$ cat src/rtl/slave_i2c_rx.sv
// Receiving end of the I2C-style link: synchronizes SDA/SCL, detects START/STOP,
// shifts in SIZE data bits LSB first plus a pad bit, and emits one-cycle valid/error pulses.
module slave_i2c_rx #(
    parameter int SIZE        = 8,
    parameter int SYNC_STAGES = 2
) (
    input  logic            clk,
    input  logic            reset_n,
    input  logic            SDA,
    input  logic            SCL,
    output logic [SIZE-1:0] data_out,
    output logic            data_valid,
    output logic            frame_err,
    output logic            busy,
    output logic [1:0]      state_o
);

    localparam int CNT_W = $clog2(SIZE + 2);
    localparam logic [CNT_W-1:0] SIZE_C = CNT_W'(SIZE);

    typedef enum logic [1:0] {
        IDLE  = 2'd0,
        RECV  = 2'd1,
        STOPW = 2'd2
    } state_t;

    // Synchronizers and previous samples reset high so release looks like an idle bus.
    logic [SYNC_STAGES-1:0] sda_sync_q, scl_sync_q;
    logic                   sda_p_q, scl_p_q;
    logic                   sda_s, scl_s;

    assign sda_s = sda_sync_q[SYNC_STAGES-1];
    assign scl_s = scl_sync_q[SYNC_STAGES-1];

    always_ff @(posedge clk or negedge reset_n) begin
        if (!reset_n) begin
            sda_sync_q <= '1;
            scl_sync_q <= '1;
            sda_p_q    <= 1'b1;
            scl_p_q    <= 1'b1;
        end else begin
            sda_sync_q <= {sda_sync_q[SYNC_STAGES-2:0], SDA};
            scl_sync_q <= {scl_sync_q[SYNC_STAGES-2:0], SCL};
            sda_p_q    <= sda_s;
            scl_p_q    <= scl_s;
        end
    end

    // SCL must be high in both samples, so an SDA change coinciding with an SCL fall is ignored.
    logic start_ev, stop_ev, rise_ev;
    assign start_ev = scl_p_q & scl_s & sda_p_q & ~sda_s;
    assign stop_ev  = scl_p_q & scl_s & ~sda_p_q & sda_s;
    assign rise_ev  = ~scl_p_q & scl_s;

    state_t            state_q, state_d;
    logic [CNT_W-1:0]  cnt_q, cnt_d;
    logic [SIZE-1:0]   shift_q, shift_d;
    logic              pad_q, pad_d;
    logic [SIZE-1:0]   data_q, data_d;
    logic              valid_q, valid_d;
    logic              err_q, err_d;

    always_ff @(posedge clk or negedge reset_n) begin
        if (!reset_n) begin
            state_q <= IDLE;
            cnt_q   <= '0;
            shift_q <= '0;
            pad_q   <= 1'b0;
            data_q  <= '0;
            valid_q <= 1'b0;
            err_q   <= 1'b0;
        end else begin
            state_q <= state_d;
            cnt_q   <= cnt_d;
            shift_q <= shift_d;
            pad_q   <= pad_d;
            data_q  <= data_d;
            valid_q <= valid_d;
            err_q   <= err_d;
        end
    end

    always_comb begin
        state_d = state_q;
        cnt_d   = cnt_q;
        shift_d = shift_q;
        pad_d   = pad_q;
        data_d  = data_q;
        valid_d = 1'b0;
        err_d   = 1'b0;
        case (state_q)
            IDLE: begin
                if (start_ev) begin
                    state_d = RECV;
                    cnt_d   = '0;
                end
            end
            RECV: begin
                if (start_ev) begin
                    err_d = 1'b1;
                    cnt_d = '0;
                end else if (stop_ev) begin
                    err_d   = 1'b1;
                    state_d = IDLE;
                    cnt_d   = '0;
                end else if (rise_ev) begin
                    if (cnt_q < SIZE_C) begin
                        for (int i = 0; i < SIZE; i++) begin
                            if (cnt_q == CNT_W'(i)) shift_d[i] = sda_s;
                        end
                    end else begin
                        pad_d = sda_s;
                    end
                    cnt_d = cnt_q + CNT_W'(1);
                    if (cnt_q == SIZE_C) state_d = STOPW;
                end
            end
            STOPW: begin
                if (stop_ev) begin
                    if (!pad_q) begin
                        data_d  = shift_q;
                        valid_d = 1'b1;
                    end else begin
                        err_d = 1'b1;
                    end
                    state_d = IDLE;
                    cnt_d   = '0;
                end else if (rise_ev) begin
                    err_d   = 1'b1;
                    state_d = IDLE;
                    cnt_d   = '0;
                end else if (start_ev) begin
                    err_d   = 1'b1;
                    state_d = RECV;
                    cnt_d   = '0;
                end
            end
            default: begin
                state_d = IDLE;
                cnt_d   = '0;
            end
        endcase
    end

    assign data_out   = data_q;
    assign data_valid = valid_q;
    assign frame_err  = err_q;
    assign busy       = (state_q != IDLE);
    assign state_o    = state_q;

endmodule

$ cat config.mk
export PLATFORM = asap7
export DESIGN_NAME = slave_i2c_rx
export DESIGN_NICKNAME = d
export VERILOG_FILES = /design/src/rtl/slave_i2c_rx.sv
export SDC_FILE = /design/constraint.sdc
export NUM_CORES = 1
export LEC_CHECK = 0
export ABC_AREA = 1
export BUFFER_PORTS_ARGS = -buffer_cell BUFx2_ASAP7_75t_R
export CAP_MARGIN = 10
export CORE_MARGIN = 2
export CORE_UTILIZATION = 50
export CORNER = WC
export CTS_CLUSTER_SIZE = 20
export DETAILED_ROUTE_END_ITERATION = 8
export PLACE_DENSITY_LB_ADDON = 0.1
export SLEW_MARGIN = 10
export SYNTH_ARGS = -nofsm -noshare
export SYNTH_HDL_FRONTEND = slang
export SYNTH_SLANG_ARGS = --single-unit
$ cat constraint.sdc
# times in ps, capacitances in fF
create_clock -name clk -period 915 [get_ports clk]
set_input_delay 183 -clock clk [delete_from_list [all_inputs] [get_ports clk]]
set_output_delay 183 -clock clk [all_outputs]
set_load 1 [all_outputs]
After elaboration in Yosys (flattened, before gate mapping)
Index checks and enable logic that the tools add are counted.
- reductions and logical operators: 14
- order comparisons: 1
- multiplexer cells: 25
- eq/ne operators: 14
- bitwise gates (word level): 13
- shifts and indexed selects: 0
- divide/modulo/power cells: 0
- multipliers: 0
- add/subtract/negate cells: 1
- operators by type and width (operator ; number):
    AND reduction 6 bit ; 8
    two-way mux 4 bit ; 6
    equality test 4 x 3 -> 1 bit, second input constant ; 4
    two-way mux 2 bit ; 7
    case mux 4 bit (3 select lines) ; 1
    two-way mux 1 bit ; 9
    equality test 4 x 2 -> 1 bit, second input constant ; 2
    NOT 1 bit ; 7
    bitwise AND 1 bit ; 6
    inequality test 3 bit, second input constant ; 2
    case mux 2 bit (3 select lines) ; 1
    AND reduction 3 bit ; 2
    AND reduction 5 bit ; 1
    adder 4 x 1 -> 4 bit, second input constant ; 1
    equality test 4 x 1 -> 1 bit, second input constant ; 1
    equality test 4 bit, second input constant ; 1
    zero test 4 bit ; 1
    < comparator 4 bit, second input constant ; 1
    inequality test 4 bit, second input constant ; 1
    equality test 2 x 1 -> 1 bit, second input constant ; 1
    equality test 2 bit, second input constant ; 1
    zero test 2 bit ; 1
    inequality test 2 bit, second input constant ; 1
    case mux 1 bit (2 select lines) ; 1
    nonzero test 2 bit ; 1
- bits in read-only memories: 0
- input port bits: 4
- logic and storage cells: 86
- bits in registers: 31
- memories kept: 0
- bits in writable memories: 0
- bits in latches: 0
- output and inout bits: 13

Longest topological paths before layout
Gate-level depths: netlist of the first run.
- depth in word-level cells: 7
- gate-level depth with buffers: 8
- depth with buffers taken out: 7

Worst setup path after synthesis of the first run
Ideal clock, no wire load.
- path type: register to register
- from: register sda_sync_q[1]
- to: register cnt_q[0]
- slack: 554.3 ps
- cell stages (with the launch flop): 9
- library setup time: 36.0 ps
- arrival time: 324.8 ps
- data required time: 879.0 ps
- period minus slack after synthesis: 360.7 ps
- buffers on the path: 1
- cell sequence: DFFASRHQNx1 BUFx12f INVx8 NAND2x2 OAI21x1 INVx3 NAND3x1 NAND2x1 NAND2x1
- cells in the longest elaborated chain, start to end: 6
- elaborated cells on any way between the ends: 10
- classes of those cells: eq/ne (1); mux (6); bitwise (3)
- RTL lines (item ; line ; text):
    from (decl) ; 28 ; logic [SYNC_STAGES-1:0] sda_sync_q, scl_sync_q;
    from (signal assigned) ; 42 ; sda_sync_q <= {sda_sync_q[SYNC_STAGES-2:0], SDA};
    NOT 1 bit ; 51 ; assign start_ev = scl_p_q & scl_s & sda_p_q & ~sda_s;
    bitwise AND 1 bit ; 51 ;
    two-way mux 4 bit (2 in series) ; - ;
    two-way mux 4 bit ; 119 ; if (stop_ev) begin
    case mux 4 bit (3 select lines) ; 91 ; case (state_q)
    to (signal assigned) ; 74 ; cnt_q <= cnt_d;
    to (decl) ; 56 ; logic [CNT_W-1:0] cnt_q, cnt_d;
Parallel ways exist; a longest one is shown, timed or not.
A chain may end at the register's enable or synchronous reset.

Worst setup path after layout of the first run
- from: register sda_sync_q[1]
- to: register cnt_q[3]
Same word-level chain as after synthesis.

==> results_dict.tcl, run 1 <==
set metrics [dict create \
    worstPathRequired_ps 961 \
    setup_viol 0 \
    finalCritPeriodShare_pct 51.4 \
    layout_common_cells "DFFASRHQNx1, TIEHIx1, OAI21x1" \
    vias 1481 \
    cts_resized 0 \
    drv_cap 0 \
    cp_num_cells 5 \
    crit_family "simple AND/OR/NAND/NOR gates" \
    p_seq_share_pct 38.4 \
    port_buffers 16 \
    fin_tns_setup_ps 0 \
    grt_max_degree 32 \
    first_iter_violations 49 \
    cts.reportedPaths.clkPinSlew_ps 42 \
    ys_types 23 \
    holdPathStages 1 \
    cts_buffer_depth 2 \
    placed_cells 258 \
    avgSynthCellArea_um2 0.146 \
    drc 0 \
    cts_root_buf "BUFx2" \
    min_path_type "register to register" \
    wl_per_cell_um 1.38 \
    fillers 264 \
    grt_pass1_wl_um 623 \
    worstPathMaxFanout 10 \
    reg2reg_slack_ps 444 \
    ys.warnings.count 1 \
    final_nets 219 \
    ctsHoldBuffers 0 \
    place.gp.congestion 0.525 \
    status "complete, no violations" \
    seqCellArea_um2 11.8 \
    die_h_um 11.0 \
    grt_overflow 0 \
    final_layout_size_suffix_gt1_share_pct 17.6 \
    hold_viol_final 0 \
    synthesis.instances 167 \
    rsz0062_at_grt "no" \
    via_per_inst 5.57 \
    cts_inserted_buffers 5 \
    worst-r2r-cell-count 5 \
    initial_core_util_pct 52.2 \
    crit_chain "NAND2x1 > NOR2x1 > INVx1 > NAND3x1 > AOI21x1" \
    die_w_um 11.0 \
    ys_ff_latch 31 \
    track_usage_pct 3.91 \
    dieArea_um2 120 \
    dr.pass1.iters 3 \
    period_needed_ps 471 \
    critPathMaxStageDelay_ps 184 \
    fin_worst_skew_ps 6.59 \
    swShare_pct 40.6 \
    switchingPower_mw 0.0329 \
    wirelength_um 366 \
    max_freq_ghz 2.12 \
    cts_sinks 31 \
    ioPinCount 17 \
    coreArea_um2 46.7 \
    slowest_stage "DFFASRHQNx1" \
    multi_input_area_um2 10.4 \
    p_comb_share_pct 37.3 \
    arrival_ps 516 \
    cts_tree "built" \
    p_clk_share_pct 24.3 \
    layout.cells.non_filler 266 \
    peakVddDrop_mv 0.813 \
    cellLeakagePower_nw 265 \
    grt_pass1_vias 1355 \
    startpoint_type "register" \
    clk_latency_ps 73 \
    path_class "register to register" \
    row_count 25 \
    syn_area_um2 24.3 \
    area_growth_syn_to_layout_pct 16.5 \
    cp_num_buf_inv 1 \
    n_antenna_cell 0 \
    drv_slew 0 \
    postCtsSetupBuffers 0 \
    p_per_area_mw_per_mm2 2850 \
    hpwl_um 292 \
    worst_pin_slew_ps 233 \
    p_int_mw 0.0478 \
    drtAntennaViolNets 0 \
    ys_seq_area_share_pct 48.3 \
    htree_levels 2 \
    cp-end-kind "register" \
    relSlewSlack_pct 27.3 \
]
## state kept, by name, indices dropped and copies added (netlist names)
register    flops
data_valid      1
state_o         2
sda_p_q         1
shift_q         8
scl_sync_q      2
pad_q           1
scl_p_q         1
cnt_q           4
data_out        8
frame_err       1
sda_sync_q      2
## path summary, 6_finish.rpt
kind / from / endpoint
setup / recovery: sda_sync_q[1]$_DFF_PN1_ / cnt_q[3]$_DFFE_PN0P_
min in group asynchronous: reset_n / data_out[5]$_DFFE_PN0P_
hold reg to reg: scl_sync_q[0]$_DFF_PN1_ / scl_sync_q[1]$_DFF_PN1_
setup reg to reg: sda_sync_q[1]$_DFF_PN1_ / cnt_q[3]$_DFFE_PN0P_
max in group asynchronous: reset_n / sda_sync_q[0]$_DFF_PN1_
hold / removal: scl_sync_q[0]$_DFF_PN1_ / scl_sync_q[1]$_DFF_PN1_
## power by group through the flow
| stage | Sequential [mW] | Combinational, mW | Clock, mW |
|---|---|---|---|
| floorplan | 0.0310 | 0.0259 | 0 |
| global placement | 0.0317 | 0.0302 | 0 |
| detailed placement | 0.0318 | 0.0305 | 0 |
| CTS | 0.0311 | 0.0305 | 0.0198 |
| global route | 0.0314 | 0.0321 | 0.0209 |
| finish | 0.0311 | 0.0302 | 0.0196 |
## cell type report
cell class | instances | area share, %
clock buffer | 8 | 2.52
multi-input combinational | 99 | 36.7
tie | 31 | 4.78
tap | 50 | 5.14
sequential | 31 | 41.4
inverter | 31 | 5.35
timing repair buffer | 16 | 4.11
## per-layer routing
layer	routed length, µm	vias to the layer above	global-route usage (%)
M1	-	591	-
M2	148	834	8.34
M3	188	45	7.74
M4	21	11	1.87
M5	7	0	1.08
M6	0	0	0
M7	0	-	0
## synth_stat cells
cell         number  area (µm²)
DFFASRHQNx1      31        11.8
OAI21x1          30        3.50
INVx1            27        1.18
NAND2x1          17        1.49
NOR2x1           12        1.05
AO21x1           11       0.962
AND3x1            7       0.612
AND2x2            5       0.437
AOI21x1           5       0.583
BUFx2             3       0.219
OAI22x1           3       0.437
INVx2             2       0.117
NAND2x2           2       0.292
NAND3x1           2       0.321
NOR3x1            2       0.321
BUFx12f           1       0.262
BUFx6f            1       0.146
INVx3             1      0.0729
INVx8             1       0.146
NOR2x2            1       0.146
OR2x2             1      0.0875
TIEHIx1           1      0.0437
XOR2x2            1       0.160
## cells by family after synthesis
group / Yosys count / share of synthesized area, %
other: 1 / 0.180
flip-flops: 31 / 48.3
XOR/XNOR: 1 / 0.659
AO/OA/AOI/OAI: 49 / 22.5
AND/OR/NAND/NOR: 49 / 19.5
buffers and inverters: 36 / 8.81
## worst register-to-register path: stages (launching register included)
cell and delay [ps]:
DFFASRHQNx1 184, NAND2x1 96, NOR2x1 67, INVx1 53
NAND3x1 26, AOI21x1 18
## per-stage QoR
step           setup slack [ps]  total power [mW]  hold slack [ps]  area (µm²)  utilization (%)
6_report                    444            0.0810             67.1        28.4             60.8
3_5_place_dp                451            0.0623             68.6        27.6             59.3
5_1_grt                     426            0.0844             70.0        28.4             60.8
2_1_floorplan               554            0.0569             67.2        25.6                -
4_1_cts                     441            0.0815             67.7        28.4             60.8
3_3_place_gp                459            0.0619             68.1        27.6             59.3
Power figures use the tool's default switching activity.
==> run 2: changes to the inputs <==
--- a/config.mk
+++ b/config.mk
@@ -5,7 +5,7 @@
 export SDC_FILE = /design/constraint.sdc
 export NUM_CORES = 1
 export LEC_CHECK = 0
-export ABC_AREA = 1
+export ABC_AREA = 0
 export BUFFER_PORTS_ARGS = -buffer_cell BUFx2_ASAP7_75t_R
 export CAP_MARGIN = 10
 export CORE_MARGIN = 2
==> constraint.sdc (replaced) <==
# times in ps, capacitances in fF
create_clock -name clk -period 410 [get_ports clk]
set_input_delay 82 -clock clk [delete_from_list [all_inputs] [get_ports clk]]
set_output_delay 82 -clock clk [all_outputs]
set_load 1 [all_outputs]
==> results_dict.tcl, run 2 <==
set metrics [dict create \
    top_layer_used "M5" \
    die_w_um 10.9 \
    async_flop_share_pct 100 \
    fin_worst_skew_ps 7.35 \
    synthFlopType "DFFASRHQNx1" \
    finalCritPeriodShare_pct 91.7 \
    initial_core_util_pct 53.7 \
    drtAntennaViolNets 0 \
    ioPinCount 17 \
    synth_common_cells "DFFASRHQNx1, INVx1, AOI21x1" \
    path_class "register to output port" \
    avgSynthCellArea_um2 0.149 \
    yosysMostFrequentCell "DFFASRHQNx1" \
    relSlewSlack_pct 31.5 \
    worst_pin_slew_ps 219 \
    max_freq_ghz 2.66 \
    seqCellArea_um2 11.8 \
    via_per_inst 6.20 \
    cts_tree "built" \
    synthesis.instances 158 \
    port_buffers 16 \
    fin_area_um2 27.8 \
    cp-end-kind "output port" \
    dieArea_um2 118 \
    drv_cap 0 \
    netlist.area_leader.share_pct 50.1 \
    hold_viol_final 0 \
    clk_latency_ps 76 \
    syn_area_um2 23.5 \
    final_nets 214 \
    coreArea_um2 43.7 \
    peakVddDrop_mv 1.24 \
    finalPower_mw 0.163 \
    wl_m2_um 163 \
    die_h_um 10.9 \
    ys.warnings.count 1 \
    drv_slew 0 \
    hpwl_um 318 \
    htree_levels 2 \
    final_layout_size_suffix_gt1_share_pct 25.1 \
    wl_per_cell_um 1.61 \
    grt_pass1_vias 1523 \
    place_ws_ps 57.0 \
    grt_overflow 0 \
    fin_tns_setup_ps 0 \
    vias 1606 \
    worstPathMaxFanout 5 \
    drc 0 \
    wirelength_um 417 \
    status "complete, no violations" \
    grt_pass1_wl_um 721 \
    cts_sinks 31 \
    period_needed_ps 376 \
    grt_max_degree 32 \
    p_per_area_mw_per_mm2 5870 \
    synth.top_cells.by_area "DFFASRHQNx1, AOI21x1, OR4x1" \
    startpoint_type "register" \
    first_iter_violations 49 \
    ys_seq_area_share_pct 50.1 \
    cts_buffer_depth 2 \
    cts_resized 0 \
    reg2reg_slack_ps 45 \
    layout_common_cells "DFFASRHQNx1, TIEHIx1, BUFx2" \
    n_antenna_cell 0 \
    wl_m3_um 212 \
    rsz0062_at_grt "no" \
    cts_root_buf "BUFx2" \
    cts_inserted_buffers 5 \
    fillers 242 \
    setup_slack_ps 34.2 \
    wl_m4_um 31 \
    setup_viol 0 \
    dpl_cell_area_um2 26.7 \
    track_usage_pct 4.55 \
    area_growth_syn_to_layout_pct 18.3 \
    min_path_type "input pin to register" \
    place.gp.congestion 0.513 \
    cts.reportedPaths.clkPinSlew_ps 46 \
    ys_ff_latch 31 \
    cellLeakagePower_nw 281 \
    row_count 24 \
    yosysTopAreaCell "DFFASRHQNx1" \
    arrival_ps 294 \
    dr.pass1.iters 2 \
    ys_types 30 \
    multi_input_area_um2 9.62 \
    worstPathRequired_ps 328 \
]
==> run 2: final cells by class <==
class	instances	area share (%)
Multi-Input combinational cell	92	34.6
Clock inverter	1	0.315
Tie cell	31	4.88
Timing Repair Buffer	25	6.61
Sequential cell	31	42.3
Tap cell	48	5.04
Clock buffer	7	2.31
Inverter	24	3.88
==> run 2: metrics by stage <==
stage | std cells | hold WS [ps] | util [%]
floorplan | 188 | 39.2 | -
global placement | 247 | 67.9 | 61.1
detailed placement | 247 | 70.5 | 61.1
CTS | 257 | 22.3 | 63.1
global route | 259 | 17.1 | 63.5
finish | 259 | 25.1 | 63.5
==> run 2: logic make-up (layout without fill, tap and decap cells) <==
logic type / count (synthesis) / count (layout) / synth area share [%]
AND/OR/NAND/NOR: 59 / 59 / 25.0
buffers and inverters: 34 / 57 / 8.76
XOR/XNOR: 1 / 1 / 0.683
flip-flops: 31 / 31 / 50.1
other: 1 / 31 / 0.186
AO/OA/AOI/OAI: 32 / 32 / 15.3
==> run 2: worst paths after layout <==
check	cells after the start	startpoint	to
max	3	state_o[1]$_DFFE_PN0P_	busy
min	2	SDA	sda_sync_q[0]$_DFF_PN1_
max reg2reg	4	cnt_q[2]$_DFFE_PN0P_	shift_q[3]$_DFFE_PN0P_
min reg2reg	1	scl_sync_q[0]$_DFF_PN1_	scl_sync_q[1]$_DFF_PN1_
max in group asynchronous	1	reset_n	sda_sync_q[1]$_DFF_PN1_
min in group asynchronous	1	reset_n	data_valid$_DFF_PN0_
==> run 2: what timing repair did <==
action	4_1_cts	5_1_grt
hold buffers	2	0
endpoints found under the hold margin	2	0
setup buffers	0	2
setup endpoints to repair	0	1
==> run 2: critical path: stages (launching register included) <==
cell         delay, ps
DFFASRHQNx1        114
BUFx2               50
NAND2x1             21
BUFx2               34
==> run 2: where the power goes <==
part | switching, mW | total (mW) | internal [mW] | leakage, nW
logic | 0.0239 | 0.0418 | 0.0177 | 207
clock network | 0.0240 | 0.0446 | 0.0205 | 11.3
registers | 0.0142 | 0.0766 | 0.0624 | 63.1
total | 0.0620 | 0.163 | 0.101 | 281
==> run 2: routing by layer <==
layer | vias up | GRT usage, %
M1 | 625 | -
M2 | 894 | 9.58
M3 | 76 | 9.16
M4 | 11 | 1.83
M5 | 0 | 1.50
M6 | 0 | 0
M7 | - | 0
==> run 3: changes to the inputs <==
--- a/config.mk
+++ b/config.mk
@@ -14,6 +14,7 @@
 export CTS_CLUSTER_SIZE = 20
 export DETAILED_ROUTE_END_ITERATION = 8
 export PLACE_DENSITY_LB_ADDON = 0.1
+export REMOVE_ABC_BUFFERS = 1
 export SLEW_MARGIN = 10
 export SYNTH_ARGS = -nofsm -noshare
 export SYNTH_HDL_FRONTEND = slang
==> results_dict.tcl, run 3 (synthesis gave the netlist of run 2 again) <==
set metrics [dict create \
    grt_overflow 0 \
    finalCritPeriodShare_pct 91.5 \
    cp-end-kind "register" \
    setup_viol 0 \
    clk_latency_ps 74 \
    htree_levels 2 \
    cts_tree "built" \
    final_nets 214 \
    worstPathMaxFanout 6 \
    slowest_stage "DFFASRHQNx1" \
    peakVddDrop_mv 1.52 \
    cp_num_buf_inv 1 \
    n_antenna_cell 0 \
    startpoint_type "register" \
    layout.cells.non_filler 259 \
    min_path_type "input pin to asynchronous set/reset pin" \
    die_w_um 10.9 \
    drv_cap 0 \
    drc 0 \
    final_layout_size_suffix_gt1_share_pct 25.1 \
    crit_family "compound AO/OA/AOI/OAI gates" \
    period_needed_ps 375 \
    vias 1657 \
    cp_num_cells 4 \
    critPathMaxStageDelay_ps 122 \
    multi_input_area_um2 9.62 \
    cts_sinks 31 \
    place.gp.congestion 0.532 \
    fin_worst_skew_ps 7.79 \
    postCtsSetupBuffers 0 \
    max_freq_ghz 2.67 \
    p_per_area_mw_per_mm2 5920 \
    layout_common_cells "DFFASRHQNx1, TIEHIx1, BUFx2" \
    worst_pin_slew_ps 168 \
    cts_inserted_buffers 5 \
    wirelength_um 436 \
    crit_chain "BUFx3 > OR4x1 > OA211x2 > AO221x2" \
    hold_viol_final 0 \
    die_h_um 10.9 \
    status "complete, no violations" \
    cellLeakagePower_nw 280 \
    grt_pass1_wl_um 730 \
    placed_cells 249 \
    ioPinCount 17 \
    cts_buffer_depth 2 \
    cts_root_buf "BUFx2" \
    initial_core_util_pct 53.7 \
    port_buffers 16 \
    grt_pass1_vias 1524 \
    drtAntennaViolNets 0 \
    worst-r2r-cell-count 4 \
    track_usage_pct 4.63 \
    fin_tns_setup_ps 0 \
    relSlewSlack_pct 47.5 \
    fillers 246 \
    arrival_ps 444 \
    drv_slew 0 \
    row_count 24 \
    grt_max_degree 24 \
    wl_per_cell_um 1.68 \
    via_per_inst 6.40 \
    area_growth_syn_to_layout_pct 18.3 \
    rsz0062_at_grt "no" \
    dieArea_um2 118 \
    path_class "register to register" \
    reg2reg_slack_ps 35 \
    cts.reportedPaths.clkPinSlew_ps 46 \
    coreArea_um2 43.7 \
    worstPathRequired_ps 479 \
    seqCellArea_um2 11.8 \
    first_iter_violations 49 \
    dr.pass1.iters 3 \
    hpwl_um 336 \
]
-- run 3: cell types whose count changed in the layout (fill, tap and decap cells not counted) --
cell   previous run  this run
INVx4             1         0
BUFx3             1         2
-- run 3: cell type report --
class | count | area share (%)
sequential | 31 | 42.3
multi-input combinational | 92 | 34.6
timing repair buffer | 25 | 6.67
tap | 48 | 5.04
tie | 31 | 4.88
inverter | 24 | 3.88
clock buffer | 8 | 2.57
-- run 3: power breakdown --
part | total, mW | internal [mW] | switching, mW
Combinational | 0.0440 | 0.0184 | 0.0254
Clock | 0.0442 | 0.0214 | 0.0228
Sequential | 0.0761 | 0.0624 | 0.0136
-- run 3: metal layers --
metal,wire length [µm],share of wire [%],vias up,GRT usage [%]
M7,0,0,-,0
M6,0,0,0,0
M5,6,1.4,0,1.02
M4,42,9.6,11,1.89
M3,231,53,87,9.67
M2,157,36,934,9.75
M1,-,-,625,-
-- run 3: worst paths after layout --
path | start | end
max reg2reg | scl_sync_q[1]$_DFF_PN1_ | cnt_q[2]$_DFFE_PN0P_
min in group clk | SCL | scl_sync_q[0]$_DFF_PN1_
min | reset_n | data_valid$_DFF_PN0_
min reg2reg | scl_sync_q[0]$_DFF_PN1_ | scl_sync_q[1]$_DFF_PN1_
max | scl_sync_q[1]$_DFF_PN1_ | cnt_q[2]$_DFFE_PN0P_
max in group asynchronous | reset_n | data_out[0]$_DFFE_PN0P_
-- run 3: timing repair --
action | 4_1_cts | 5_1_grt
resized for setup | 0 | 0
hold buffers | 0 | 2
endpoints found under the hold margin | 0 | 2
-- run 3: stage by stage --
step	area [µm²]	total power, mW	setup WS (ps)	utilization [%]	hold slack, ps
3_5_place_dp	26.9	0.121	44.1	61.5	69.7
3_3_place_gp	26.9	0.120	50.1	61.5	68.3
6_report	27.8	0.164	34.8	63.5	24.6
2_1_floorplan	23.8	0.109	40.6	-	39.2
5_1_grt	27.8	0.171	24.8	63.5	21.5
4_1_cts	27.6	0.165	37.1	63.2	0.885
-- run 3: worst register-to-register path, stage by stage (launching register included) --
cell         delay [ps]
DFFASRHQNx1         122
BUFx3                50
OR4x1                73
OA211x2              69
AO221x2              56
